This design was run with modified .lib files in place of the original ASAP7 PDK's. Gate delays, capacitances and power were changed (see the excerpt below), so these are not the results of the original ASAP7. The PDK's .lef, .gds and wire RC files are unchanged.

--- src/rtl/latency_pipe_scheduler_pkg.sv ---
// Shared definitions for the latency pipe scheduler: default parameters,
// requester-id width helper and the response FIFO entry layout.
package latency_pipe_scheduler_pkg;

   localparam int DEFAULT_WIDTH      = 32;
   localparam int DEFAULT_LATENCY    = 4;
   localparam int DEFAULT_NUM_REQ    = 4;
   localparam int DEFAULT_FIFO_DEPTH = 8;

   // Bits needed to name one requester (never less than one bit).
   function automatic int id_width(input int num_req);
      return (num_req > 1) ? $clog2(num_req) : 1;
   endfunction

   localparam int DEFAULT_ID_W = id_width(DEFAULT_NUM_REQ);

   // Response FIFO entry at the default configuration: owning requester + result.
   // The top mirrors this layout with its own parameter-sized widths.
   typedef struct packed {
      logic [DEFAULT_ID_W-1:0]  id;
      logic [DEFAULT_WIDTH-1:0] data;
   } fifo_entry_t;

endpackage

--- src/rtl/latency_pipe_scheduler_if.sv ---
// Bundles the requester, shared-unit and response signals of the scheduler.
// slave = scheduler side, master = requesters plus the fixed-latency unit.
interface latency_pipe_scheduler_if #(
   parameter int WIDTH   = latency_pipe_scheduler_pkg::DEFAULT_WIDTH,
   parameter int NUM_REQ = latency_pipe_scheduler_pkg::DEFAULT_NUM_REQ
);
   logic [NUM_REQ-1:0]       req_valid;
   logic [NUM_REQ-1:0]       req_ready;
   logic [NUM_REQ*WIDTH-1:0] req_in1;
   logic [NUM_REQ*WIDTH-1:0] req_in2;
   logic                     unit_valid;
   logic [WIDTH-1:0]         unit_in1;
   logic [WIDTH-1:0]         unit_in2;
   logic [WIDTH-1:0]         unit_out;
   logic [NUM_REQ-1:0]       rsp_valid;
   logic [NUM_REQ-1:0]       rsp_ready;
   logic [WIDTH-1:0]         rsp_data;

   modport slave (
      input  req_valid, req_in1, req_in2, unit_out, rsp_ready,
      output req_ready, unit_valid, unit_in1, unit_in2, rsp_valid, rsp_data
   );

   modport master (
      output req_valid, req_in1, req_in2, unit_out, rsp_ready,
      input  req_ready, unit_valid, unit_in1, unit_in2, rsp_valid, rsp_data
   );
endinterface

--- src/rtl/latency_pipe_scheduler_rr_arbiter.sv ---
// Round-robin arbiter: one-hot grant to the first valid requester at or after
// the priority pointer; the pointer moves past the winner when i_advance is set.
module rr_arbiter
   import latency_pipe_scheduler_pkg::*;
#(
   parameter  int NUM_REQ = DEFAULT_NUM_REQ,
   localparam int ID_W    = id_width(NUM_REQ)
) (
   input  logic               i_clock,
   input  logic               i_reset,      // active-low, synchronous
   input  logic [NUM_REQ-1:0] i_req,
   input  logic               i_advance,
   output logic [NUM_REQ-1:0] o_grant,
   output logic [ID_W-1:0]    o_grant_id
);

   logic [ID_W-1:0] r_ptr;
   logic            w_found;

   // Scan requesters in circular order from the pointer; first valid one wins.
   always_comb begin
      o_grant    = '0;
      o_grant_id = '0;
      w_found    = 1'b0;
      for (int k = 0; k < NUM_REQ; k++) begin
         if (!w_found && i_req[(int'(r_ptr) + k) % NUM_REQ]) begin
            w_found                                = 1'b1;
            o_grant[(int'(r_ptr) + k) % NUM_REQ]   = 1'b1;
            o_grant_id                             = ID_W'((int'(r_ptr) + k) % NUM_REQ);
         end
      end
   end

   // Priority pointer: winner+1 (mod NUM_REQ) after each accept, 0 on reset.
   always_ff @(posedge i_clock) begin
      if (!i_reset) begin
         r_ptr <= '0;
      end else if (i_advance) begin
         r_ptr <= (o_grant_id == ID_W'(NUM_REQ - 1)) ? '0 : o_grant_id + 1'b1;
      end
   end

endmodule

--- src/rtl/latency_pipe_scheduler.sv ---
// Shares one fixed-latency unit among NUM_REQ requesters. Accepted requests are
// issued from a register, their requester id rides a LATENCY-deep tag pipe, and
// results land in an in-order response FIFO. Credit counts everything in flight
// so the FIFO can never overflow.
// Optional: define LATENCY_PIPE_SCHEDULER_STATS_EN for accept/stall counters.
module latency_pipe_scheduler
   import latency_pipe_scheduler_pkg::*;
#(
   parameter int WIDTH      = DEFAULT_WIDTH,
   parameter int LATENCY    = DEFAULT_LATENCY,
   parameter int NUM_REQ    = DEFAULT_NUM_REQ,
   parameter int FIFO_DEPTH = DEFAULT_FIFO_DEPTH
) (
   input  logic        i_clock,
   input  logic        i_reset,            // active-low, synchronous
`ifdef LATENCY_PIPE_SCHEDULER_STATS_EN
   output logic [31:0] o_stat_issued,
   output logic [31:0] o_stat_stall,
`endif
   latency_pipe_scheduler_if.slave bus
);

   localparam int ID_W  = id_width(NUM_REQ);
   localparam int PTR_W = $clog2(FIFO_DEPTH);
   localparam int CNT_W = $clog2(FIFO_DEPTH + LATENCY + 2) + 1;

   typedef struct packed {
      logic [ID_W-1:0]  id;
      logic [WIDTH-1:0] data;
   } entry_t;

   logic [NUM_REQ-1:0] w_grant;
   logic [ID_W-1:0]    w_grant_id;
   logic               w_credit;
   logic               w_accept;
   logic [CNT_W-1:0]   w_inflight;

   logic               r_iss_valid;
   logic [ID_W-1:0]    r_iss_id;
   logic [WIDTH-1:0]   r_iss_in1;
   logic [WIDTH-1:0]   r_iss_in2;

   logic [LATENCY-1:0] r_tag_v;
   logic [ID_W-1:0]    r_tag_id [LATENCY];

   entry_t             r_mem [FIFO_DEPTH];
   logic [PTR_W-1:0]   r_wr_ptr;
   logic [PTR_W-1:0]   r_rd_ptr;
   logic [PTR_W:0]     r_count;
   entry_t             w_head;
   logic               w_nonempty;
   logic               w_wr;
   logic               w_pop;

   rr_arbiter #(.NUM_REQ(NUM_REQ)) u_arb (
      .i_clock    (i_clock),
      .i_reset    (i_reset),
      .i_req      (bus.req_valid),
      .i_advance  (w_accept),
      .o_grant    (w_grant),
      .o_grant_id (w_grant_id)
   );

   // Count issued-but-unwritten results sitting in the tag pipe.
   always_comb begin
      w_inflight = '0;
      for (int k = 0; k < LATENCY; k++) begin
         w_inflight = w_inflight + CNT_W'(r_tag_v[k]);
      end
   end

   // Credit uses only registered terms, so a pop frees a slot one cycle later.
   assign w_credit = (CNT_W'(r_count) + CNT_W'(r_iss_valid) + w_inflight) < CNT_W'(FIFO_DEPTH);
   assign w_accept = i_reset && w_credit && (|bus.req_valid);
   assign bus.req_ready = w_accept ? w_grant : '0;

   // Issue register: winner's operands go to the unit one cycle after accept.
   always_ff @(posedge i_clock) begin
      if (!i_reset) begin
         r_iss_valid <= 1'b0;
         r_iss_id    <= '0;
         r_iss_in1   <= '0;
         r_iss_in2   <= '0;
      end else begin
         r_iss_valid <= w_accept;
         r_iss_id    <= w_accept ? w_grant_id : '0;
         r_iss_in1   <= w_accept ? bus.req_in1[int'(w_grant_id) * WIDTH +: WIDTH] : '0;
         r_iss_in2   <= w_accept ? bus.req_in2[int'(w_grant_id) * WIDTH +: WIDTH] : '0;
      end
   end

   assign bus.unit_valid = r_iss_valid;
   assign bus.unit_in1   = r_iss_in1;
   assign bus.unit_in2   = r_iss_in2;

   // Tag pipe head: follows the issue register so the last stage lines up with unit_out.
   always_ff @(posedge i_clock) begin
      if (!i_reset) begin
         r_tag_v[0]  <= 1'b0;
         r_tag_id[0] <= '0;
      end else begin
         r_tag_v[0]  <= r_iss_valid;
         r_tag_id[0] <= r_iss_id;
      end
   end

   generate
      for (genvar gi = 1; gi < LATENCY; gi++) begin : g_tag
         // Tag pipe stage gi: plain shift of the previous stage.
         always_ff @(posedge i_clock) begin
            if (!i_reset) begin
               r_tag_v[gi]  <= 1'b0;
               r_tag_id[gi] <= '0;
            end else begin
               r_tag_v[gi]  <= r_tag_v[gi-1];
               r_tag_id[gi] <= r_tag_id[gi-1];
            end
         end
      end
   endgenerate

   assign w_wr       = r_tag_v[LATENCY-1];
   assign w_nonempty = (r_count != '0);
   assign w_head     = r_mem[r_rd_ptr];
   assign w_pop      = w_nonempty && bus.rsp_ready[w_head.id];

   // FIFO storage: capture the unit result with its tag as the tag exits.
   always_ff @(posedge i_clock) begin
      if (w_wr) begin
         r_mem[r_wr_ptr] <= '{id: r_tag_id[LATENCY-1], data: bus.unit_out};
      end
   end

   // FIFO pointers and occupancy; pointers wrap naturally (power-of-two depth).
   always_ff @(posedge i_clock) begin
      if (!i_reset) begin
         r_wr_ptr <= '0;
         r_rd_ptr <= '0;
         r_count  <= '0;
      end else begin
         if (w_wr)  r_wr_ptr <= r_wr_ptr + 1'b1;
         if (w_pop) r_rd_ptr <= r_rd_ptr + 1'b1;
         case ({w_wr, w_pop})
            2'b10:   r_count <= r_count + 1'b1;
            2'b01:   r_count <= r_count - 1'b1;
            default: r_count <= r_count;
         endcase
      end
   end

   assign bus.rsp_valid = (i_reset && w_nonempty) ? (NUM_REQ'(1) << w_head.id) : '0;
   assign bus.rsp_data  = (i_reset && w_nonempty) ? w_head.data : '0;

`ifdef LATENCY_PIPE_SCHEDULER_STATS_EN
   logic        w_stall;
   logic [31:0] r_stat_issued;
   logic [31:0] r_stat_stall;

   assign w_stall = i_reset && (|bus.req_valid) && !w_credit;

   // Saturating counters of accepts and credit-starved cycles.
   always_ff @(posedge i_clock) begin
      if (!i_reset) begin
         r_stat_issued <= '0;
         r_stat_stall  <= '0;
      end else begin
         if (w_accept && !(&r_stat_issued)) r_stat_issued <= r_stat_issued + 1'b1;
         if (w_stall  && !(&r_stat_stall))  r_stat_stall  <= r_stat_stall + 1'b1;
      end
   end

   assign o_stat_issued = r_stat_issued;
   assign o_stat_stall  = r_stat_stall;
`endif

endmodule

--- src/flat_wrapper.sv ---
// flat-port wrapper written by rule: the top's interface ports become plain ports
module latency_pipe_scheduler_flat import latency_pipe_scheduler_pkg::*;
#(
   parameter int WIDTH      = DEFAULT_WIDTH,
   parameter int LATENCY    = DEFAULT_LATENCY,
   parameter int NUM_REQ    = DEFAULT_NUM_REQ,
   parameter int FIFO_DEPTH = DEFAULT_FIFO_DEPTH
)
  (i_clock, i_reset, bus_req_valid, bus_req_in1, bus_req_in2, bus_unit_out, bus_rsp_ready, bus_req_ready, bus_unit_valid, bus_unit_in1, bus_unit_in2, bus_rsp_valid, bus_rsp_data);
  latency_pipe_scheduler_if #(.WIDTH(WIDTH), .NUM_REQ(NUM_REQ)) bus_i ();
  input  logic i_clock;
  input  logic i_reset;
  input wire logic [$bits(bus_i.req_valid)-1:0] bus_req_valid;
  input wire logic [$bits(bus_i.req_in1)-1:0] bus_req_in1;
  input wire logic [$bits(bus_i.req_in2)-1:0] bus_req_in2;
  input wire logic [$bits(bus_i.unit_out)-1:0] bus_unit_out;
  input wire logic [$bits(bus_i.rsp_ready)-1:0] bus_rsp_ready;
  output wire logic [$bits(bus_i.req_ready)-1:0] bus_req_ready;
  output wire logic [$bits(bus_i.unit_valid)-1:0] bus_unit_valid;
  output wire logic [$bits(bus_i.unit_in1)-1:0] bus_unit_in1;
  output wire logic [$bits(bus_i.unit_in2)-1:0] bus_unit_in2;
  output wire logic [$bits(bus_i.rsp_valid)-1:0] bus_rsp_valid;
  output wire logic [$bits(bus_i.rsp_data)-1:0] bus_rsp_data;
  assign bus_i.req_valid = bus_req_valid;
  assign bus_i.req_in1 = bus_req_in1;
  assign bus_i.req_in2 = bus_req_in2;
  assign bus_i.unit_out = bus_unit_out;
  assign bus_i.rsp_ready = bus_rsp_ready;
  assign bus_req_ready = bus_i.req_ready;
  assign bus_unit_valid = bus_i.unit_valid;
  assign bus_unit_in1 = bus_i.unit_in1;
  assign bus_unit_in2 = bus_i.unit_in2;
  assign bus_rsp_valid = bus_i.rsp_valid;
  assign bus_rsp_data = bus_i.rsp_data;
  latency_pipe_scheduler #(.WIDTH(WIDTH), .LATENCY(LATENCY), .NUM_REQ(NUM_REQ), .FIFO_DEPTH(FIFO_DEPTH)) u_core (.i_clock(i_clock), .i_reset(i_reset), .bus(bus_i));
endmodule
--- config.mk ---
export PLATFORM = asap7
export DESIGN_NAME = latency_pipe_scheduler_flat
export DESIGN_NICKNAME = d
export VERILOG_FILES = /design/src/rtl/latency_pipe_scheduler_pkg.sv /design/src/rtl/latency_pipe_scheduler_if.sv /design/src/rtl/latency_pipe_scheduler_rr_arbiter.sv /design/src/rtl/latency_pipe_scheduler.sv /design/src/flat_wrapper.sv
export SDC_FILE = /design/constraint.sdc
export NUM_CORES = 1
export LEC_CHECK = 0
export ABC_AREA = 1
export BUFFER_PORTS_ARGS = -buffer_cell BUFx2_ASAP7_75t_R
export CAP_MARGIN = 20
export CORE_ASPECT_RATIO = 0.6
export CORE_MARGIN = 0.75
export CORE_UTILIZATION = 39
export CORNER = TC
export CTS_CLUSTER_SIZE = 20
export DETAILED_ROUTE_END_ITERATION = 16
export GPL_TIMING_DRIVEN = 0
export HOLD_SLACK_MARGIN = 3.0
export PLACE_DENSITY = 0.72
export SYNTH_ARGS = -nofsm -noshare
export SYNTH_HDL_FRONTEND = slang
export SYNTH_HIERARCHICAL = 1
export SYNTH_MINIMUM_KEEP_SIZE = 0
export SYNTH_SLANG_ARGS = --single-unit
export TC_NLDM_LIB_FILES = /design/modified/asap7sc7p5t_AO_RVT_TT_nldm_211120.lib /design/modified/asap7sc7p5t_INVBUF_RVT_TT_nldm_220122.lib /design/modified/asap7sc7p5t_OA_RVT_TT_nldm_211120.lib /design/modified/asap7sc7p5t_SIMPLE_RVT_TT_nldm_211120.lib /design/modified/asap7sc7p5t_SEQ_RVT_TT_nldm_220123.lib
--- constraint.sdc ---
# times in ps, capacitances in fF
create_clock -name i_clock -period 354 [get_ports i_clock]
set_input_delay 35.4 -clock i_clock [delete_from_list [all_inputs] [get_ports i_clock]]
set_output_delay 35.4 -clock i_clock [all_outputs]
set_load 1 [all_outputs]
--- asap7_excerpts/config.mk ---
# From asap7/config.mk (excerpt)
# The design's config.mk overrides what is set with ?=.
export DONT_USE_CELLS          = *x1p*_ASAP7* *xp*_ASAP7*
export DONT_USE_CELLS          += SDF* ICG*
export IO_PLACER_H             ?= M4
export IO_PLACER_V             ?= M5
export PLACE_DENSITY ?= 0.60
export MIN_ROUTING_LAYER       ?= M2
export MIN_CLK_ROUTING_LAYER   ?= M4
export MAX_ROUTING_LAYER       ?= M7
--- asap7_excerpts/tech.lef ---
# From asap7/lef/asap7_tech_1x_201209.lef (excerpt)
LAYER M2
  TYPE ROUTING ;
  DIRECTION HORIZONTAL ;
  WIDTH 0.018 ;
  PITCH 0.045 0.036 ;
END M2
LAYER M3
  TYPE ROUTING ;
  DIRECTION VERTICAL ;
  PITCH 0.036 ;
  WIDTH 0.018 ;
END M3
LAYER M4
  TYPE ROUTING ;
  DIRECTION HORIZONTAL ;
  PITCH 0.048 ;
  WIDTH 0.024 ;
END M4
LAYER M5
  TYPE ROUTING ;
  DIRECTION VERTICAL ;
  PITCH 0.048 ;
  WIDTH 0.024 ;
END M5
LAYER M6
  TYPE ROUTING ;
  DIRECTION HORIZONTAL ;
  PITCH 0.064 ;
  WIDTH 0.032 ;
END M6
LAYER M7
  TYPE ROUTING ;
  DIRECTION VERTICAL ;
  PITCH 0.064 ;
  WIDTH 0.032 ;
  TYPE ROUTING ;
  DIRECTION VERTICAL ;
END M7
# From asap7/lef/asap7sc7p5t_28_R_1x_220121a.lef (excerpt)
SITE asap7sc7p5t
  CLASS CORE ;
  SIZE 0.054 BY 0.270 ;
END asap7sc7p5t
--- asap7_excerpts/setRC.tcl ---
# From asap7/setRC.tcl (excerpt)
# Resistance in kohm and capacitance in fF, per um of wire. Final timing uses extracted values instead.
set_layer_rc -layer M2 -resistance 4.62311E-02 -capacitance 1.84542E-01
set_layer_rc -layer M3 -resistance 3.63251E-02 -capacitance 1.53955E-01
set_layer_rc -layer M4 -resistance 2.03083E-02 -capacitance 1.89434E-01
set_layer_rc -layer M5 -resistance 1.93005E-02 -capacitance 1.71593E-01
set_layer_rc -layer M6 -resistance 1.18619E-02 -capacitance 1.76146E-01
set_layer_rc -layer M7 -resistance 1.25311E-02 -capacitance 1.47030E-01
set_wire_rc -signal -resistance 3.23151E-02 -capacitance 1.73323E-01
set_wire_rc -clock -resistance 5.13971E-02 -capacitance 1.44549E-01
--- asap7_excerpts/modified/cells.lib ---
/* modified .lib: these are not the original PDK's values */
/* An excerpt, not the whole library; the values are the modified ones that the flow read. Cells:
   for some kinds of gate, the type with the most instances after synthesis of run 1. It also covers
   part of the worst setup path after layout of run 1. Some of that path's arcs have their delay
   table, with only the index points near the path's slews and loads. Where several tables fit an
   arc's edges, the slowest sets its delay; tables that set no delay on this path are left out. The
   other tables are samples, cut to their first index points. All files have the units and
   conditions of the first. Other cells, attributes and tables are omitted. */
/* /design/modified/asap7sc7p5t_AO_RVT_TT_nldm_211120.lib (modified) */
library (asap7sc7p5t_AO_RVT_TT_nldm_211120) {
  delay_model : table_lookup;
  capacitive_load_unit (1,ff);
  leakage_power_unit : "1pW";
  time_unit : "1ps";
  voltage_unit : "1V";
  input_threshold_pct_fall : 50;
  input_threshold_pct_rise : 50;
  nom_voltage : 0.7;
  output_threshold_pct_fall : 50;
  output_threshold_pct_rise : 50;
  slew_lower_threshold_pct_fall : 10;
  slew_lower_threshold_pct_rise : 10;
  slew_upper_threshold_pct_fall : 90;
  slew_upper_threshold_pct_rise : 90;
  lu_table_template (delay_template_7x7_x1) {
    variable_1 : input_net_transition;
    variable_2 : total_output_net_capacitance;
  }
  cell (AO21x1_ASAP7_75t_R) {
    area : 0.08748;
    leakage_power () {
      value : 111.626;
    }
    pin (Y) {
      direction : output;
      function : "(A1 * A2) + (B)";
    }
    pin (A1) {
      direction : input;
      capacitance : 0.550465;
      rise_capacitance : 0.550465;
      fall_capacitance : 0.542004;
    }
    pin (A2) {
      direction : input;
      capacitance : 0.56432;
      rise_capacitance : 0.56432;
      fall_capacitance : 0.563914;
    }
    pin (B) {
      direction : input;
      capacitance : 0.56503;
      rise_capacitance : 0.558865;
      fall_capacitance : 0.56503;
    }
  }
  cell (AO22x1_ASAP7_75t_R) {
    area : 0.13122;
    pin (Y) {
      direction : output;
      function : "(A1 * A2) + (B1 * B2)";
      timing () {
        related_pin : "A1";
        timing_sense : positive_unate;
        timing_type : combinational;
        when : "(A2 * !B1 * B2)";
        cell_rise (delay_template_7x7_x1) {
          index_1 ("5, 10, 20");
          index_2 ("0.72, 1.44, 2.88");
          values ( \
            "22.3288, 26.1418, 32.8013", \
            "23.5867, 27.3969, 34.0563", \
            "26.0392, 29.8407, 36.5031" \
          );
        }
      }
    }
    pin (A1) {
      direction : input;
      capacitance : 0.369553;
      rise_capacitance : 0.369553;
      fall_capacitance : 0.369009;
    }
    pin (A2) {
      direction : input;
      capacitance : 0.40449;
      rise_capacitance : 0.400216;
      fall_capacitance : 0.40449;
    }
    pin (B1) {
      direction : input;
      capacitance : 0.392963;
      rise_capacitance : 0.392963;
      fall_capacitance : 0.387673;
    }
    pin (B2) {
      direction : input;
      capacitance : 0.419208;
      rise_capacitance : 0.419208;
      fall_capacitance : 0.419007;
    }
  }
}
/* /design/modified/asap7sc7p5t_INVBUF_RVT_TT_nldm_220122.lib (modified) */
library (asap7sc7p5t_INVBUF_RVT_TT_nldm_211120) {
  lu_table_template (delay_template_7x7_x1) {
    variable_1 : input_net_transition;
    variable_2 : total_output_net_capacitance;
  }
  cell (BUFx2_ASAP7_75t_R) {
    area : 0.0729;
    leakage_power () {
      value : 96.8625;
    }
    pin (Y) {
      direction : output;
      function : "A";
      timing () {
        related_pin : "A";
        timing_sense : positive_unate;
        timing_type : combinational;
        cell_rise (delay_template_7x7_x1) {
          index_1 ("20, 40");
          index_2 ("5.76, 11.52, 23.04");
          values ( \
            "24.5974, 33.5711, 51.4152", \
            "28.9559, 37.968, 55.7663" \
          );
        }
      }
    }
    pin (A) {
      direction : input;
      capacitance : 0.544965;
      rise_capacitance : 0.544965;
      fall_capacitance : 0.544915;
    }
  }
  cell (INVx1_ASAP7_75t_R) {
    area : 0.04374;
    leakage_power () {
      value : 29.1605;
    }
    pin (Y) {
      direction : output;
      function : "!A";
    }
    pin (A) {
      direction : input;
      capacitance : 0.681921;
      rise_capacitance : 0.681921;
      fall_capacitance : 0.681612;
    }
  }
  cell (INVx3_ASAP7_75t_R) {
    area : 0.0729;
    pin (Y) {
      direction : output;
      function : "!A";
      timing () {
        related_pin : "A";
        timing_sense : negative_unate;
        timing_type : combinational;
        cell_fall (delay_template_7x7_x1) {
          index_1 ("5, 10, 20");
          index_2 ("2.88, 5.76, 11.52");
          values ( \
            "4.82192, 7.13057, 11.7186", \
            "6.09231, 8.38303, 12.9804", \
            "8.02109, 10.9283, 15.6518" \
          );
        }
      }
    }
    pin (A) {
      direction : input;
      capacitance : 1.94355;
      rise_capacitance : 1.94231;
      fall_capacitance : 1.94355;
    }
  }
}
/* /design/modified/asap7sc7p5t_OA_RVT_TT_nldm_211120.lib (modified) */
library (asap7sc7p5t_OA_RVT_TT_nldm_211120) {
  lu_table_template (delay_template_7x7_x1) {
    variable_1 : input_net_transition;
    variable_2 : total_output_net_capacitance;
  }
  power_lut_template (power_template_7x7_x1) {
    variable_1 : input_transition_time;
    variable_2 : total_output_net_capacitance;
  }
  cell (OA21x2_ASAP7_75t_R) {
    area : 0.10206;
    leakage_power () {
      value : 138.701;
    }
    pin (Y) {
      direction : output;
      function : "(A1 * B) + (A2 * B)";
      timing () {
        related_pin : "A1";
        timing_sense : positive_unate;
        timing_type : combinational;
        cell_rise (delay_template_7x7_x1) {
          index_1 ("5, 10");
          index_2 ("1.44, 2.88");
          values ( \
            "17.8797, 21.0058", \
            "19.1689, 22.2929" \
          );
        }
      }
      internal_power () {
        related_pin : "B";
        when : "(!A1 * A2)";
        rise_power (power_template_7x7_x1) {
          index_1 ("5, 10, 20");
          index_2 ("1.44, 2.88, 5.76");
          values ( \
            "0.190512, 0.199718, 0.209059", \
            "0.18645, 0.195379, 0.204958", \
            "0.18186, 0.185994, 0.196398" \
          );
        }
      }
    }
    pin (A1) {
      direction : input;
      capacitance : 0.726636;
      rise_capacitance : 0.71676;
      fall_capacitance : 0.726636;
    }
    pin (A2) {
      direction : input;
      capacitance : 0.766207;
      rise_capacitance : 0.76494;
      fall_capacitance : 0.766207;
    }
    pin (B) {
      direction : input;
      capacitance : 0.750177;
      rise_capacitance : 0.750177;
      fall_capacitance : 0.740295;
    }
  }
}
/* /design/modified/asap7sc7p5t_SIMPLE_RVT_TT_nldm_211120.lib (modified) */
library (asap7sc7p5t_SIMPLE_RVT_TT_nldm_211120) {
  lu_table_template (delay_template_7x7_x1) {
    variable_1 : input_net_transition;
    variable_2 : total_output_net_capacitance;
  }
  power_lut_template (power_template_7x7_x1) {
    variable_1 : input_transition_time;
    variable_2 : total_output_net_capacitance;
  }
  cell (AND3x1_ASAP7_75t_R) {
    area : 0.08748;
    leakage_power () {
      value : 51.3876;
    }
    pin (Y) {
      direction : output;
      function : "(A * B * C)";
      timing () {
        related_pin : "A";
        timing_sense : positive_unate;
        timing_type : combinational;
        cell_fall (delay_template_7x7_x1) {
          index_1 ("5, 10");
          index_2 ("1.44, 2.88");
          values ( \
            "9.05493, 11.7275", \
            "10.0584, 12.7386" \
          );
        }
      }
    }
    pin (A) {
      direction : input;
      capacitance : 0.725399;
      rise_capacitance : 0.724595;
      fall_capacitance : 0.725399;
    }
    pin (B) {
      direction : input;
      capacitance : 0.680208;
      rise_capacitance : 0.680208;
      fall_capacitance : 0.665554;
    }
    pin (C) {
      direction : input;
      capacitance : 0.679317;
      rise_capacitance : 0.679317;
      fall_capacitance : 0.663311;
    }
  }
  cell (FAx1_ASAP7_75t_R) {
    area : 0.20412;
    leakage_power () {
      value : 176.117;
    }
    pin (CON) {
      direction : output;
      function : "(!A * !B) + (!A * !CI) + (!B * !CI)";
      timing () {
        related_pin : "A";
        timing_sense : negative_unate;
        timing_type : combinational;
        cell_rise (delay_template_7x7_x1) {
          index_1 ("5, 10, 20");
          index_2 ("0.72, 1.44, 2.88");
          values ( \
            "13.4062, 17.3389, 25.1612", \
            "14.5229, 18.4931, 26.3058", \
            "16.5211, 20.4863, 28.3302" \
          );
        }
      }
    }
    pin (SN) {
      direction : output;
      function : "(A * B * !CI) + (A * !B * CI) + (!A * B * CI) + (!A * !B * !CI)";
    }
    pin (A) {
      direction : input;
      capacitance : 1.73561;
      rise_capacitance : 1.73213;
      fall_capacitance : 1.73561;
    }
    pin (B) {
      direction : input;
      capacitance : 1.89687;
      rise_capacitance : 1.89607;
      fall_capacitance : 1.89687;
    }
    pin (CI) {
      direction : input;
      capacitance : 1.41974;
      rise_capacitance : 1.41768;
      fall_capacitance : 1.41974;
    }
  }
  cell (NAND2x1_ASAP7_75t_R) {
    area : 0.08748;
    leakage_power () {
      value : 65.6896;
    }
    pin (Y) {
      direction : output;
      function : "(!A) + (!B)";
      timing () {
        related_pin : "B";
        timing_sense : negative_unate;
        timing_type : combinational;
        cell_rise (delay_template_7x7_x1) {
          index_1 ("10, 20, 40");
          index_2 ("1.44, 2.88, 5.76");
          values ( \
            "8.55959, 12.3775, 19.8849", \
            "10.9069, 14.7235, 22.1978", \
            "14.633, 19.426, 27.1805" \
          );
        }
      }
      internal_power () {
        related_pin : "B";
        rise_power (power_template_7x7_x1) {
          index_1 ("5, 10, 20");
          index_2 ("0.72, 1.44, 2.88");
          values ( \
            "0.151238, 0.157254, 0.162127", \
            "0.145288, 0.150002, 0.155454", \
            "0.139402, 0.142989, 0.148422" \
          );
        }
      }
    }
    pin (A) {
      direction : input;
      capacitance : 0.92087;
      rise_capacitance : 0.92087;
      fall_capacitance : 0.887193;
    }
    pin (B) {
      direction : input;
      capacitance : 0.921008;
      rise_capacitance : 0.919624;
      fall_capacitance : 0.921008;
    }
  }
  cell (NOR2x1_ASAP7_75t_R) {
    area : 0.08748;
    leakage_power () {
      value : 73.0359;
    }
    pin (Y) {
      direction : output;
      function : "(!A * !B)";
      timing () {
        related_pin : "A";
        timing_sense : negative_unate;
        timing_type : combinational;
        cell_rise (delay_template_7x7_x1) {
          index_1 ("5, 10");
          index_2 ("0.72, 1.44, 2.88");
          values ( \
            "6.83716, 8.90402, 12.9758", \
            "7.94484, 10.028, 14.1209" \
          );
        }
      }
    }
    pin (A) {
      direction : input;
      capacitance : 1.04141;
      rise_capacitance : 1.00229;
      fall_capacitance : 1.04141;
    }
    pin (B) {
      direction : input;
      capacitance : 1.05787;
      rise_capacitance : 1.05787;
      fall_capacitance : 1.0553;
    }
  }
  cell (OR2x2_ASAP7_75t_R) {
    area : 0.08748;
    leakage_power () {
      value : 88.6097;
    }
    pin (Y) {
      direction : output;
      function : "(A) + (B)";
      timing () {
        related_pin : "B";
        timing_sense : positive_unate;
        timing_type : combinational;
        cell_rise (delay_template_7x7_x1) {
          index_1 ("10, 20, 40");
          index_2 ("1.44, 2.88");
          values ( \
            "15.8614, 18.6613", \
            "18.5752, 21.3013", \
            "23.0906, 25.875" \
          );
        }
      }
    }
    pin (A) {
      direction : input;
      capacitance : 0.714471;
      rise_capacitance : 0.698596;
      fall_capacitance : 0.714471;
    }
    pin (B) {
      direction : input;
      capacitance : 0.734277;
      rise_capacitance : 0.734277;
      fall_capacitance : 0.732578;
    }
  }
  cell (XNOR2x1_ASAP7_75t_R) {
    area : 0.17496;
    leakage_power () {
      value : 171.938;
    }
    pin (Y) {
      direction : output;
      function : "(A * B) + (!A * !B)";
    }
    pin (A) {
      direction : input;
      capacitance : 2.0666;
      rise_capacitance : 2.02145;
      fall_capacitance : 2.0666;
    }
    pin (B) {
      direction : input;
      capacitance : 2.06224;
      rise_capacitance : 2.0474;
      fall_capacitance : 2.06224;
    }
  }
  cell (XOR2x1_ASAP7_75t_R) {
    area : 0.17496;
    pin (Y) {
      direction : output;
      function : "(A * !B) + (!A * B)";
      timing () {
        related_pin : "A";
        timing_sense : positive_unate;
        timing_type : combinational;
        when : "!B";
        cell_rise (delay_template_7x7_x1) {
          index_1 ("5, 10, 20");
          index_2 ("2.88, 5.76");
          values ( \
            "19.9226, 28.5837", \
            "21.1897, 29.8523", \
            "23.5941, 32.2701" \
          );
        }
      }
    }
    pin (A) {
      direction : input;
      capacitance : 2.06584;
      rise_capacitance : 2.06584;
      fall_capacitance : 2.04378;
    }
    pin (B) {
      direction : input;
      capacitance : 2.07071;
      rise_capacitance : 2.07071;
      fall_capacitance : 2.01389;
    }
  }
}
/* /design/modified/asap7sc7p5t_SEQ_RVT_TT_nldm_220123.lib (modified) */
library (asap7sc7p5t_SEQ_RVT_TT_nldm_220123) {
  lu_table_template (delay_template_7x7) {
    variable_1 : input_net_transition;
    variable_2 : total_output_net_capacitance;
  }
  power_lut_template (passive_power_template_7x1) {
    variable_1 : input_transition_time;
  }
  cell (DFFHQNx1_ASAP7_75t_R) {
    area : 0.2916;
    leakage_power () {
      value : 199.871;
    }
    pin (QN) {
      direction : output;
      function : "IQN";
      timing () {
        related_pin : "CLK";
        timing_sense : non_unate;
        timing_type : rising_edge;
        cell_rise (delay_template_7x7) {
          index_1 ("10, 20");
          index_2 ("2.88, 5.76");
          values ( \
            "63.2706, 76.9756", \
            "66.6272, 80.3333" \
          );
        }
      }
    }
    pin (CLK) {
      direction : input;
      capacitance : 0.531704;
      rise_capacitance : 0.531403;
      fall_capacitance : 0.531704;
      internal_power () {
        when : "(!D * !QN)";
        fall_power (passive_power_template_7x1) {
          index_1 ("5, 10");
          values ( \
            "0.482023, 0.47914" \
          );
        }
      }
    }
    pin (D) {
      direction : input;
      capacitance : 0.625881;
      rise_capacitance : 0.625881;
      fall_capacitance : 0.622391;
    }
    ff (IQN,IQNN) {
      clocked_on : "CLK";
      next_state : "!D";
    }
  }
}
The following results are with the modified .lib, not the original.
; Yosys cells after proc, flatten, opt, wreduce, memory -nomap -nowiden
; Memories as Yosys holds them, arrays and structs flattened. A register that Yosys moved wholly into a read port is not among the register bits.
; Cells that the tools add are included.
; Widths: inputs -> output; s select.
[totals]
register_bits = 83
mem_bits_rw = 280
in_bits = 298
output_inout_bits = 105
wordCells = 121
memories = 2
[op_classes]
add_sub_neg = 13
magnitude_cmp = 10
eq_ne = 3
n_shift = 3
muxes = 47
bitwise = 10
reduce_logical = 21
[mem_list]
columns = name, words, word_bits, rd, rd_ports_with_merged_regs, write_ports, line
row1 = u_core.r_mem, 8, 34, 1, 1, 1, latency_pipe_scheduler.sv:46  ; entry_t r_mem [FIFO_DEPTH];
row2 = u_core.r_tag_id, 4, 2, 4, 0, 4, latency_pipe_scheduler.sv:44  ; logic [ID_W-1:0] r_tag_id [LATENCY];
[ops]
columns = cell, count
row1 = $shiftx 128x8->32, 2
row2 = $mux 32, 1
row3 = $mux 4, 6
row4 = $mux 1, 19
row5 = $mux 2, 9
row6 = $lt 3x4->1 const B, 3
row7 = $or 4x4->4, 3
row8 = $logic_and 1x1->1, 11
row9 = $add 5x1->5, 2
row10 = $bmux 1 s2, 5
row11 = $ge 3x1->1 const B, 3
row12 = $demux 1 s2, 4
row13 = $pmux 4 s2, 1
row14 = $add 3x1->3 const B, 2
row15 = $lt 2x3->1 const B, 2
row16 = $mux 3, 2
row17 = $reduce_or 2->1, 3
row18 = $add 4x1->5, 1
row19 = $add 5x5->5, 1
row20 = $lt 5x4->1 const B, 1
row21 = $add 2x1->2 const B, 2
row22 = $add 2x2->2 const B, 2
row23 = $add 4x1->4 const B, 1
row24 = $eq 2x2->1 const B, 2
row25 = 12 further kinds, 19

; Logic depth before layout (Yosys ltp)
; Gate-level depths: netlist of run 1.
[depth]
word_depth = 16
ltp_mapped = 17
ltp_nobuf = 16

; Modules after synthesis
; Netlist of run 1, hierarchy kept.
[modules_own_cells]
columns = module, n_inst, cells_per_inst, area_per_inst_um2, seq_area_each_um2
row1 = latency_pipe_scheduler, 1, 2071, 261.769, 106.142
row2 = rr_arbiter, 1, 69, 7.494, 0.583

; Worst setup path before layout of run 1
; OpenSTA, ideal clock, no wires.
[synth_path]
path_type = reg-to-reg
startpoint = register u_core.u_arb.r_ptr[0]
endpoint = register u_core.r_iss_in1[11] (netlist: u_core/bus.unit_in1[11])
setup_time_ps = 14.8
arrival_time_ps = 290.4
setup_slack_ps = 48.8
path_stages_with_launch = 16
path_buffers = 3
cell_sequence = DFFHQNx1 BUFx12f XOR2x1 NAND2x2 NAND2x1 NAND2x1 NAND2x1 NAND2x1 AND3x2 INVx3 INVx1 BUFx2 BUFx2 AO21x1 AO22x1 AND3x1
[synth_between]
elab_chain_cells = 13
[synth_rtl]
columns = element, line
row1 = "start, declared", latency_pipe_scheduler_rr_arbiter.sv:17  ; logic [ID_W-1:0] r_ptr;
row2 = "start signal, assigned", latency_pipe_scheduler_rr_arbiter.sv:39  ; r_ptr <= (o_grant_id == ID_W'(NUM_REQ - 1)) ? '0 : o_grant_id + 1'b1;
row3 = $add 2x1->2 or $bmux 1 s2 (tied branches), "latency_pipe_scheduler_rr_arbiter.sv:26, latency_pipe_scheduler_rr_arbiter.sv:29"
row4 = $bmux 1 s2 or $mux 1 (tied branches), latency_pipe_scheduler_rr_arbiter.sv:26  ; if (!w_found && i_req[(int'(r_ptr) + k) % NUM_REQ]) begin
row5 = $mux 1 (not written as such), latency_pipe_scheduler_rr_arbiter.sv:26
row6 = $mux 1 (not written as such) or $logic_not 1->1 (tied branches), latency_pipe_scheduler_rr_arbiter.sv:26
row7 = $logic_and 1x1->1, latency_pipe_scheduler_rr_arbiter.sv:26
row8 = $mux 1, latency_pipe_scheduler_rr_arbiter.sv:26
row9 = $logic_not 1->1, latency_pipe_scheduler_rr_arbiter.sv:26
row10 = $logic_and 1x1->1, latency_pipe_scheduler_rr_arbiter.sv:26
row11 = $mux 1, latency_pipe_scheduler_rr_arbiter.sv:26
row12 = $logic_not 1->1, latency_pipe_scheduler_rr_arbiter.sv:26
row13 = $logic_and 1x1->1, latency_pipe_scheduler_rr_arbiter.sv:26
row14 = $mux 2 (*), latency_pipe_scheduler_rr_arbiter.sv:26
row15 = via u_core.w_grant_id[0], latency_pipe_scheduler.sv:33  ; logic [ID_W-1:0] w_grant_id;
row16 = $shiftx 128x8->32 (*), latency_pipe_scheduler.sv:87  ; r_iss_in1 <= w_accept ? bus.req_in1[int'(w_grant_id) * WIDTH +: WIDTH] : '0;
row17 = "end signal, assigned", latency_pipe_scheduler.sv:87
row18 = "end, declared", latency_pipe_scheduler.sv:40  ; logic [WIDTH-1:0] r_iss_in1;
; The timed path passes the listed nets; every way through them passes the cells marked *. The select of a mux whose other input is x is not followed.
; A chain may end at the register's enable or synchronous reset.

; Worst setup path in the final report of run 1
[layout_path]
startpoint = register u_core.u_arb.r_ptr[0]
endpoint = register u_core.r_iss_in1[8] (netlist: u_core/bus.unit_in1[8])
; Same word-level chain as after synthesis.

; The excerpt's cells in the synthesized netlist of run 1
[synth_cell_usage]
columns = lib_cell, count, area_um2
row1 = DFFHQNx1, 366, 106.726
row2 = NAND2x1, 351, 30.705
row3 = OA21x2, 323, 32.965
row4 = AO21x1, 261, 22.832
row5 = BUFx2, 199, 14.507
row6 = AND3x1, 101, 8.835
row7 = INVx1, 92, 4.024
row8 = AO22x1, 65, 8.529
row9 = OR2x2, 64, 5.599
row10 = NOR2x1, 28, 2.449
row11 = FAx1, 2, 0.408
row12 = INVx3, 2, 0.146
row13 = XNOR2x1, 1, 0.175
row14 = XOR2x1, 1, 0.175
row15 = types not in the excerpt (18), 284, 31.187
row16 = total, 2140, 269.263

; Slew, load and delay along the final worst setup path of run 1
; Extracted parasitics: loads include the wires, and delays are computed at the effective capacitance, not at the whole load.
[layout_path_start]
path_type = reg-to-reg
launch_clk_at_ps = 71.7
[layout_arcs]
columns = lib_cell, arc, edge_in_out, wire_delay_in_ps, input_slew_ps, load_cap_fF, arc_delay_ps, t_out_ps
row1 = DFFHQNx1, CLK -> QN, rise -> rise, 0.0, 13.4, 3.98, 69.5, 141.2
row2 = BUFx12f, A -> Y, rise -> rise, 0.3, 48.9, 13.02, 22.9, 164.4
row3 = XOR2x1, A -> Y, rise -> rise, 1.1, 13.4, 4.36, 26.3, 191.8
row4 = NAND2x2, B -> Y, rise -> fall, 0.2, 34.8, 3.47, 11.1, 203.2
row5 = AND2x4, A -> Y, fall -> fall, 0.4, 13.5, 3.93, 12.8, 216.3
row6 = AND3x1, A -> Y, fall -> fall, 0.2, 6.6, 2.23, 10.6, 227.2
row7 = NAND2x1, B -> Y, fall -> rise, 0.4, 10.6, 2.17, 10.5, 238.1
row8 = AND3x2, B -> Y, rise -> rise, 0.3, 17.1, 3.37, 19.7, 258.0
row9 = INVx3, A -> Y, rise -> fall, 0.5, 13.1, 5.83, 8.8, 267.3
row10 = INVx1, A -> Y, fall -> rise, 1.2, 13.0, 1.31, 8.8, 277.3
row11 = BUFx3, A -> Y, rise -> rise, 0.0, 11.1, 9.65, 21.5, 298.9
row12 = BUFx2, A -> Y, rise -> rise, 3.3, 29.0, 8.70, 30.6, 332.8
row13 = OR2x2, B -> Y, rise -> rise, 0.2, 34.5, 0.42, 19.9, 352.9
row14 = AO22x1, A1 -> Y, rise -> rise, 0.0, 6.1, 1.27, 25.4, 378.3
row15 = AND3x1, C -> Y, rise -> rise, 0.2, 18.0, 4.73, 23.0, 401.5
[layout_path_end]
arrival_time_ps = 403.7
required_ps = 406.7
setup_slack_ps = 3.0

The following results are with the modified .lib, not the original.
==> impl_metrics.toml, run 1 <==
[status]
status = "finished clean"

[synth]
synthCells = 2140
yosysWarningCount = 34
syn_area_um2 = 269.3
synth_top_cell_by_area = "DFFHQNx1"
ys_ff_latch = 366
yosysMostFrequentCell = "DFFHQNx1"
synth.net_count = 2440
ys_seq_area_share_pct = 39.64
synthTopCellsByCount = "DFFHQNx1, NAND2x1, OA21x2"
synth_top_area_share_pct = 39.64
avgSynthCellArea_um2 = 0.1258
ys.flop_type = "DFFHQNx1"
synthDistinctLibCells = 32
synth_area_leaders = "DFFHQNx1, OA21x2, NAND2x1"
postSynth.asyncResetShare_pct = 0

[pwr]
power_density_nw_per_um2 = 15950
ir_worst_vdd_uv = 5384
p_leak_uw = 0.2360

[critical_path]
r2r-start = "u_core/u_arb/r_ptr[0]"
rr_endpoint = "u_core/bus.unit_in1[8]"
cp-end-kind = "flip-flop"
critPathKind = "reg2reg"
arrival_ps = 404
rr_worst_depth = 14
r2r_setup_slack_ps = 3
crit_fanout = 10
crit_path_start_kind = "flip-flop"
crit_required_ps = 407

[route]
wl_m3_mm = 3.111
routed-via-count = 22380
wl_m2_mm = 3.204
wl_m4_mm = 1.576
drt_iter0_drc = 383
ant_nets = 0
vias_per_cell = 7.853
post-route-drc-count = 0
first_pass_iters = 4
routed_wl_mm = 8.282
avgRoutedWirePerCell_um = 2.906

[place]
port_buffers = 370
dp_hpwl_mm = 6.452
post-place-ws_ps = 1.378
dpl_cell_area_um2 = 301.7
finalWeightedCongestion = 0.6430

[floorplanning]
start_util_pct = 39.21
rows = 75
die_h_um = 21.85
ios = 403
dieArea_um2 = 774.1
coreArea_um2 = 686.7
die_x_um = 35.42

[global_route]
grt-ovfl-total = 0
grt_usage_pct = 12.42
grt_max_degree = 21
grt_pass1_wl_mm = 11.95
grt_pass1_vias = 20620

[layout]
fin_nets = 2958
antenna_cells = 0
drive_gt1_share_pct = 47.03
area_delta_synth_final_pct = 18.78
stdcell_area_um2 = 319.8

[timing]
hold_viol = 0
relSlewSlack_pct = 78.31
max_freq_mhz = 2849
post-route-min-period_ps = 351.0
skew_ps = 7.274
setup_viol = 0
setup_slack_ps = 2.972
holdWs_ps = 8.246
drv_slew = 0
finalCritPeriodShare_pct = 99.16
rsz0062_at_grt = "true"
worst_pin_slew_ps = 69.41

[clock_tree]
cts_buffers = 22
cts_tree = "done"
htree_levels = 1
cts-root-buf = "BUFx8"
clk_latency_ps = 72
clock-sinks = 366
clock_path_buffers = 3
clk_pin_slew_ps = 13

[min_path]
hold_end = "u_core/r_mem[6][4]"
whs_path_depth = 3
hp-class = "in2reg"
hold_start = "bus_unit_out[4]"

[flow_run]
maxCapViolations = 0
[stage by stage]
step	TNS (ps)	cells	total power (µW)	util, %
3_3_place_gp	0	2698	4059	43.94
2_1_floorplan	0	2140	3508	-
3_5_place_dp	0	2698	4084	43.94
4_1_cts	0	2845	5012	46.37
6_report	0	2850	5101	46.57
5_1_grt	-2.628	2850	5232	46.57
[where the power goes]
part           switching (µW)  internal (µW)
Combinational            1550           1370
Sequential               76.4           1260
Clock                     451            402
Total                    2070           3030
[timing repair]
action	4_1_cts	5_1_grt
hold buffers	113	1
pin swaps	1	8
cloned	0	1
setup endpoints to repair	36	68
endpoints found under the hold margin	273	1
setup buffers	7	4
resized for setup	25	36
[area by class of cell]
type,instances,area (µm²)
clock buffer,26,7.246
timing repair buffer,496,36.39
multi-input combinational,1471,142.7
buffer,204,16.77
tap,188,5.482
sequential,366,106.7
fill,3355,366.9
clock inverter,2,0.1604
inverter,97,4.374
[layer usage]
metal  part of all wire (%)  GRT usage, %  vias to the layer above
M5                      4.7         3.021                        2
M7                        0             0                        -
M1                        -             -                     8179
M6                        0             0                        0
M3                       38         19.72                     2066
M4                       19         6.873                      443
M2                       39         31.95                    11690
[state kept, by name, indices dropped and copies added (netlist names), named ones only]
register	count
u_core/bus.unit_in1	32
u_core/bus.unit_in2	32
u_core/bus.unit_valid	1
u_core/r_count	4
u_core/r_iss_id	2
u_core/r_mem	272
u_core/r_rd_ptr	3
u_core/r_tag_id	8
u_core/r_tag_v	3
u_core/r_wr_ptr	3
u_core/u_arb/r_ptr	2
u_core/w_wr	1
[worst max-delay path: stages, from the launching register on]
cell and delay (ps):
DFFHQNx1 69, BUFx12f 23, XOR2x1 26, NAND2x2 11, AND2x4 13, AND3x1 11, NAND2x1 11, AND3x2 20
INVx3 9, INVx1 9, BUFx3 22, BUFx2 31, OR2x2 20, AO22x1 25, AND3x1 23
[worst max-delay path by stage]
stage,startpoint,endpoint,cells after the start
after detailed placement,u_core/u_arb/r_ptr[0],u_core/bus.unit_in2[29],13
after global placement,u_core/u_arb/r_ptr[0],u_core/bus.unit_in2[29],13
after floorplan,u_core/u_arb/r_ptr[0],u_core/bus.unit_in1[11],15
after global routing,u_core/u_arb/r_ptr[0],u_core/bus.unit_in2[16],15
after CTS,u_core/r_count[1],bus_rsp_data[27],6
final,u_core/u_arb/r_ptr[0],u_core/bus.unit_in1[8],14
[cell families (layout without fill, tap and decap cells)]
| logic type | Yosys count | in the layout | share of synthesized area [%] |
|---|---|---|---|
| AOI/OAI and AO/OA | 762 | 762 | 28.78 |
| xor gates and xnor gates | 2 | 2 | 0.1300 |
| adders and majority gates | 2 | 2 | 0.1516 |
| buffers and inverters | 303 | 825 | 7.402 |
| DFF | 366 | 366 | 39.64 |
| and+or+nand+nor | 705 | 705 | 23.90 |
[cells in the final DEF (no fill, tap or decap), types with 2 or more instances in the layout]
master / instances
BUFx8: 3
AND3x1: 101
BUFx12f: 5
INVx2: 3
INVx1: 91
OAI21x1: 2
BUFx6f: 3
OA21x2: 323
NAND2x1: 350
NAND2x2: 11
AND2x4: 4
OA211x2: 32
OR2x2: 64
OR3x1: 41
OR4x1: 2
BUFx4f: 12
AOI21x1: 78
INVx3: 4
FAx1: 2
NOR2x2: 4
DFFHQNx1: 365
AO22x1: 65
NOR2x1: 28
BUFx2: 647
NAND3x1: 19
AO21x1: 261
AND3x2: 2
BUFx16f: 20
AND2x2: 76
NOR3x1: 2
BUFx3: 36
Power figures use the tool's default switching activity.
==> run 2: changes to the inputs <==
--- a/config.mk
+++ b/config.mk
@@ -16,7 +16,8 @@
 export DETAILED_ROUTE_END_ITERATION = 16
 export GPL_TIMING_DRIVEN = 0
 export HOLD_SLACK_MARGIN = 3.0
-export PLACE_DENSITY = 0.72
+export MAX_ROUTING_LAYER = M5
+export PLACE_DENSITY_LB_ADDON = 0.1
 export SYNTH_ARGS = -nofsm -noshare
 export SYNTH_HDL_FRONTEND = slang
 export SYNTH_HIERARCHICAL = 1
The following results are with the modified .lib, not the original.
==> run 2 against run 1 <==
  * Critical path depth fell by 5
  * First-iteration DRC count shrank 8.9%
  * Cell count shrank 0.67%
  * Core utilization shrank 0.11 points
  * Via count fell by 3.3%
  * Clock power about the same
  * Non-clock buffer count is 18 lower
  * Final area is 0.24% lower
  * Sequential share of layout area up 0.081 points
  * Critical endpoint is now bus_rsp_data[17]
  * Clock skew is 0.25 ps higher
==> impl_metrics.toml, run 2 (same netlist as run 1, synthesis figures left out) <==
[timing]
relSlewSlack_pct = 78.91
post-route-min-period_ps = 345.3
hold_viol = 0
finalCritPeriodShare_pct = 97.55
setup_viol = 0
drv_slew = 0
rsz0062_at_grt = "true"
skew_ps = 7.519
setup_slack_ps = 8.670
worst_pin_slew_ps = 67.50
max_freq_mhz = 2896

[pwr]
p_leak_uw = 0.2368
power_density_nw_per_um2 = 15760
ir_worst_vdd_uv = 4256
finalPower_uw = 5028

[critical_path]
crit_required_ps = 319
crit_path_start_kind = "flip-flop"
critPathKind = "reg2out"
crit_fanout = 10
cp-end-kind = "primary output"
r2r-start = "u_core/u_arb/r_ptr[0]"
arrival_ps = 310

[layout]
largest_register_ffs = 272
fin_nets = 2940
final_common_cell = "BUFx2"
antenna_cells = 0
mostFrequentLayoutCells = "BUFx2, DFFHQNx1, NAND2x1, OA21x2, AO21x1"
area_delta_synth_final_pct = 18.49
stdcell_area_um2 = 319.1
largest_register = "u_core/r_mem"
drive_gt1_share_pct = 46.69

[place]
finalWeightedCongestion = 0.6690
dpl_cell_area_um2 = 301.7
port_buffers = 370
post-place-ws_ps = 4.491
dp_hpwl_mm = 6.272

[route]
avgRoutedWirePerCell_um = 2.887
wl_m4_um = 910
wl_m2_mm = 3.700
wl_m3_mm = 3.045
first_pass_iters = 4
ant_nets = 0
routed-via-count = 21640
drt_iter0_drc = 349
routed_wl_mm = 8.172
post-route-drc-count = 0
vias_per_cell = 7.643

[floorplanning]
rows = 75
ios = 403
start_util_pct = 39.21
dieArea_um2 = 774.1
coreArea_um2 = 686.7
die_h_um = 21.85
die_x_um = 35.42

[clock_tree]
cts_tree = "done"
clock_path_buffers = 3
cts-root-buf = "BUFx8"
cts_buffers = 22
clk_pin_slew_ps = 14
clk_latency_ps = 73
clock-sinks = 366
htree_levels = 1

[status]
status = "finished clean"

[global_route]
grt_pass1_wl_mm = 11.67
grt_pass1_vias = 19680
grt_usage_pct = 15.92
grt_max_degree = 21
grt-ovfl-total = 0

[flow_run]
maxCapViolations = 0

[min_path]
hp-class = "in2reg"
hold_start = "bus_unit_out[31]"
==> run 2: stage by stage <==
| stage | TNS, ps | util (%) | hold slack, ps | std cells |
|---|---|---|---|---|
| after floorplan | 0 | - | 35.26 | 2140 |
| after global placement | 0 | 43.94 | 47.43 | 2698 |
| after detailed placement | 0 | 43.94 | 46.98 | 2698 |
| after CTS | -6.471 | 46.11 | 3.032 | 2816 |
| after global routing | -18.80 | 46.46 | 3.002 | 2831 |
| final | 0 | 46.46 | 6.938 | 2831 |
==> run 2: critical path: stages, from the launching register on <==
cell,delay (ps)
DFFHQNx1,56
BUFx6f,18
BUFx12f,14
BUFx12f,15
BUFx6f,16
AO21x1,24
AOI21x1,12
OR3x1,26
OA211x2,31
BUFx2,16
==> run 2: layer usage <==
metal | part of all wire [%] | GRT usage, % | up-vias
M5 | 6.3 | 4.258 | 0
M1 | - | - | 8142
M7 | 0 | - | -
M4 | 11 | 4.154 | 443
M6 | 0 | - | 0
M2 | 45 | 32.88 | 11610
M3 | 37 | 19.40 | 1443
==> run 2: area by class of cell <==
class,count,area [µm²]
clock buffer,24,7.013
inverter,97,4.403
multi-input combinational,1471,142.7
fill,3623,367.7
clock inverter,3,0.2333
buffer,204,17.25
sequential,366,106.7
timing repair buffer,478,35.27
tap,188,5.482
==> run 2: what timing repair did <==
item	CTS	global route
setup endpoints to repair	36	96
setup buffers	7	11
hold buffers	85	3
pin swaps	7	18
gates resized for setup	37	44
hold endpoints to repair	263	2
cloned	0	2
==> run 2: power breakdown <==
| part | total, µW | switching [µW] | internal [µW] |
|---|---|---|---|
| combinational | 2850 | 1490 | 1350 |
| sequential | 1330 | 70.5 | 1260 |
| clock | 851 | 458 | 393 |
| total | 5030 | 2020 | 3010 |
==> run 2: worst paths after layout <==
check	endpoint	slack (ps)	cells after the start
worst max-delay path	bus_rsp_data[17]	9	9
worst min-delay path	u_core/r_mem[0][31]	7	3
worst max register to register	u_core/bus.unit_in1[9]	9	14
worst min register to register	u_core/r_tag_id[3][1]	46	1
==> run 3: changes to the inputs <==
--- a/config.mk
+++ b/config.mk
@@ -18,9 +18,11 @@
 export HOLD_SLACK_MARGIN = 3.0
 export MAX_ROUTING_LAYER = M5
 export PLACE_DENSITY_LB_ADDON = 0.1
+export REMOVE_ABC_BUFFERS = 1
 export SYNTH_ARGS = -nofsm -noshare
 export SYNTH_HDL_FRONTEND = slang
 export SYNTH_HIERARCHICAL = 1
 export SYNTH_MINIMUM_KEEP_SIZE = 0
 export SYNTH_SLANG_ARGS = --single-unit
 export TC_NLDM_LIB_FILES = /design/modified/asap7sc7p5t_AO_RVT_TT_nldm_211120.lib /design/modified/asap7sc7p5t_INVBUF_RVT_TT_nldm_220122.lib /design/modified/asap7sc7p5t_OA_RVT_TT_nldm_211120.lib /design/modified/asap7sc7p5t_SIMPLE_RVT_TT_nldm_211120.lib /design/modified/asap7sc7p5t_SEQ_RVT_TT_nldm_220123.lib
+export TNS_END_PERCENT = 100
The following results are with the modified .lib, not the original.
==> run 3 against run 2 <==
  * The run now ends with setup timing unresolved
  * Die area stayed put
  * Critical endpoint is now bus_req_ready[3]
  * Setup slack worse by 8.8 ps
  * Critical path depth up 3
  * Critical path type unchanged
  * Sequential cell count unchanged
  * Register-to-register slack worse by 9 ps
  * First-iteration DRC count shrank 5.7%
  * Sequential power barely moved
  * Largest power group unchanged
  * Power increased by 11%
==> impl_metrics.toml, run 3 (same netlist as run 1, synthesis figures left out) <==
[place]
dp_hpwl_mm = 4.982
port_buffers = 402
finalWeightedCongestion = 0.6427
post-place-ws_ps = -173.0
dp.cells = 2576

[critical_path]
critPathKind = "reg2out"
r2r-start = "u_core/u_arb/r_ptr[0]"
r2r_setup_slack_ps = 0.2
cp-end-kind = "primary output"
rr_endpoint = "u_core/bus.unit_in2[28]"
path_buf_inv = 4
slowest_stage = "DFFHQNx2"
path_delay_family = "simple AND/OR/NAND/NOR gates"
rr_worst_depth = 12
arrival_ps = 319
crit_path_start_kind = "flip-flop"
crit_required_ps = 319
crit_fanout = 5
cp_cell_sequence = "BUFx6f > XOR2x1 > NAND2x2 > AND2x4 > AND3x4 > NAND2x2 > AND3x4 > INVx8 > BUFx6f > AND2x4 > AND3x1 > BUFx3"
slowest_delay_ps = 76

[global_route]
grt_max_degree = 69
grt_pass1_wl_mm = 11.11
grt_pass1_vias = 19390
grt-ovfl-total = 0
grt_usage_pct = 14.77

[floorplanning]
die_h_um = 21.85
die_x_um = 35.42
rows = 75
coreArea_um2 = 686.7
ios = 403
start_util_pct = 39.21
dieArea_um2 = 774.1

[layout]
antenna_cells = 0
mostFrequentLayoutCells = "BUFx2, DFFHQNx1, NAND2x1, OA21x2, AO21x1"
multi_input_area_um2 = 143.8
largest_register_ffs = 272
layout.cells.non_filler = 2835
seqCellArea_um2 = 106.8
largest_register = "u_core/r_mem"
fin_nets = 2935
fillers = 3509
drive_gt1_share_pct = 47.87
final_common_cell = "BUFx2"
area_delta_synth_final_pct = 25.48

[route]
vias_per_cell = 7.499
post-route-drc-count = 0
first_pass_iters = 4
avgRoutedWirePerCell_um = 2.797
wl_m2_mm = 3.390
wl_m4_um = 869
drt_iter0_drc = 329
routed-via-count = 21260
routed_wl_mm = 7.929
ant_nets = 0
wl_m3_mm = 3.196

[clock_tree]
clk_latency_ps = 71
cts-root-buf = "BUFx8"
clk_pin_slew_ps = 15
cts_tree = "done"
htree_levels = 1
cts_buffers = 22
clock_path_buffers = 3
clock-sinks = 366

[timing]
hold_viol = 0
rsz0062_at_grt = "true"
skew_ps = 7.401
worst_pin_slew_ps = 129.6
max_freq_mhz = 2824
setup_slack_ps = -0.1452
drv_slew = 0
finalCritPeriodShare_pct = 100.0
relSlewSlack_pct = 59.51
post-route-min-period_ps = 354.1
setup_viol = 1

[min_path]
hp-class = "in2reg"
hold_end = "u_core/r_mem[6][31]"
hold_start = "bus_unit_out[31]"
whs_path_depth = 3

[pwr]
power_density_nw_per_um2 = 16480
ir_worst_vdd_uv = 4839
p_leak_uw = 0.2708

[status]
status = "complete, but fails checks"
violations = "setup timing"

[flow_run]
maxCapViolations = 0
-- run 3: power breakdown --
group          leakage, µW  switching [µW]  total, µW  internal, µW
registers           0.0708            76.0       1340          1260
logic                0.192            1630       3350          1720
clock network      0.00846             463        883           420
-- run 3: cell type report --
class / count / share of cell area, %
Inverter: 97 / 1.618
Timing Repair inverter: 5 / 0.2330
Sequential cell: 366 / 31.61
Clock buffer: 34 / 2.304
Multi-Input combinational cell: 1473 / 42.57
Timing Repair Buffer: 670 / 19.99
Clock inverter: 2 / 0.04747
Tap cell: 188 / 1.623
-- run 3: per-stage QoR --
step | area [µm²] | setup TNS (ps) | power, µW | util (%) | hold WS, ps
after global placement | 288.5 | -83070 | 3673 | 42.01 | 46.83
after floorplan | 253.7 | -42687 | 3083 | - | 31.90
after global routing | 337.9 | -144.5 | 5742 | 49.20 | 3.582
after CTS | 329.5 | -30.24 | 5298 | 47.98 | 3.150
after detailed placement | 302.9 | -11299 | 4056 | 44.11 | 46.78
final | 337.9 | -0.1452 | 5568 | 49.20 | 5.768
-- run 3: worst register-to-register path: cells and delay by family, from the launching register on --
| family | cells | stage delay, ps |
|---|---|---|
| AO/OA/AOI/OAI | 1 | 47 |
| XOR/XNOR | 1 | 24 |
| buffers and inverters | 4 | 97 |
| flip-flops | 1 | 76 |
| AND/OR/NAND/NOR | 6 | 93 |
-- run 3: metal layers --
metal | vias to the layer above | GRT usage, % | share of wire [%]
M7 | - | - | 0
M6 | 0 | - | 0
M5 | 0 | 3.804 | 5.9
M4 | 436 | 4.621 | 11
M3 | 1256 | 19.65 | 40
M2 | 11420 | 27.98 | 43
M1 | 8145 | - | -
-- run 3: worst max-delay path by stage --
stage,startpoint,to,slack [ps],cells after the start
6_report,u_core/u_arb/r_ptr[0],bus_req_ready[3],-0.1,12
3_3_place_gp,flip-flop,u_core/r_count[2],-911,16
4_1_cts,u_core/u_arb/r_ptr[0],bus_req_ready[3],-4,12
3_5_place_dp,u_core/u_arb/r_ptr[0],u_core/bus.unit_in2[18],-173,13
2_1_floorplan,flip-flop,u_core/r_count[2],-529,16
5_1_grt,u_core/u_arb/r_ptr[0],bus_req_ready[3],-11,12
-- run 3: repair_timing --
action,in CTS,in global routing
setup buffers,38,25
hold endpoints to repair,289,8
gates cloned,17,21
hold buffers,122,2
resized for setup,68,73
endpoints found under the setup margin,116,105
pin swaps,28,70
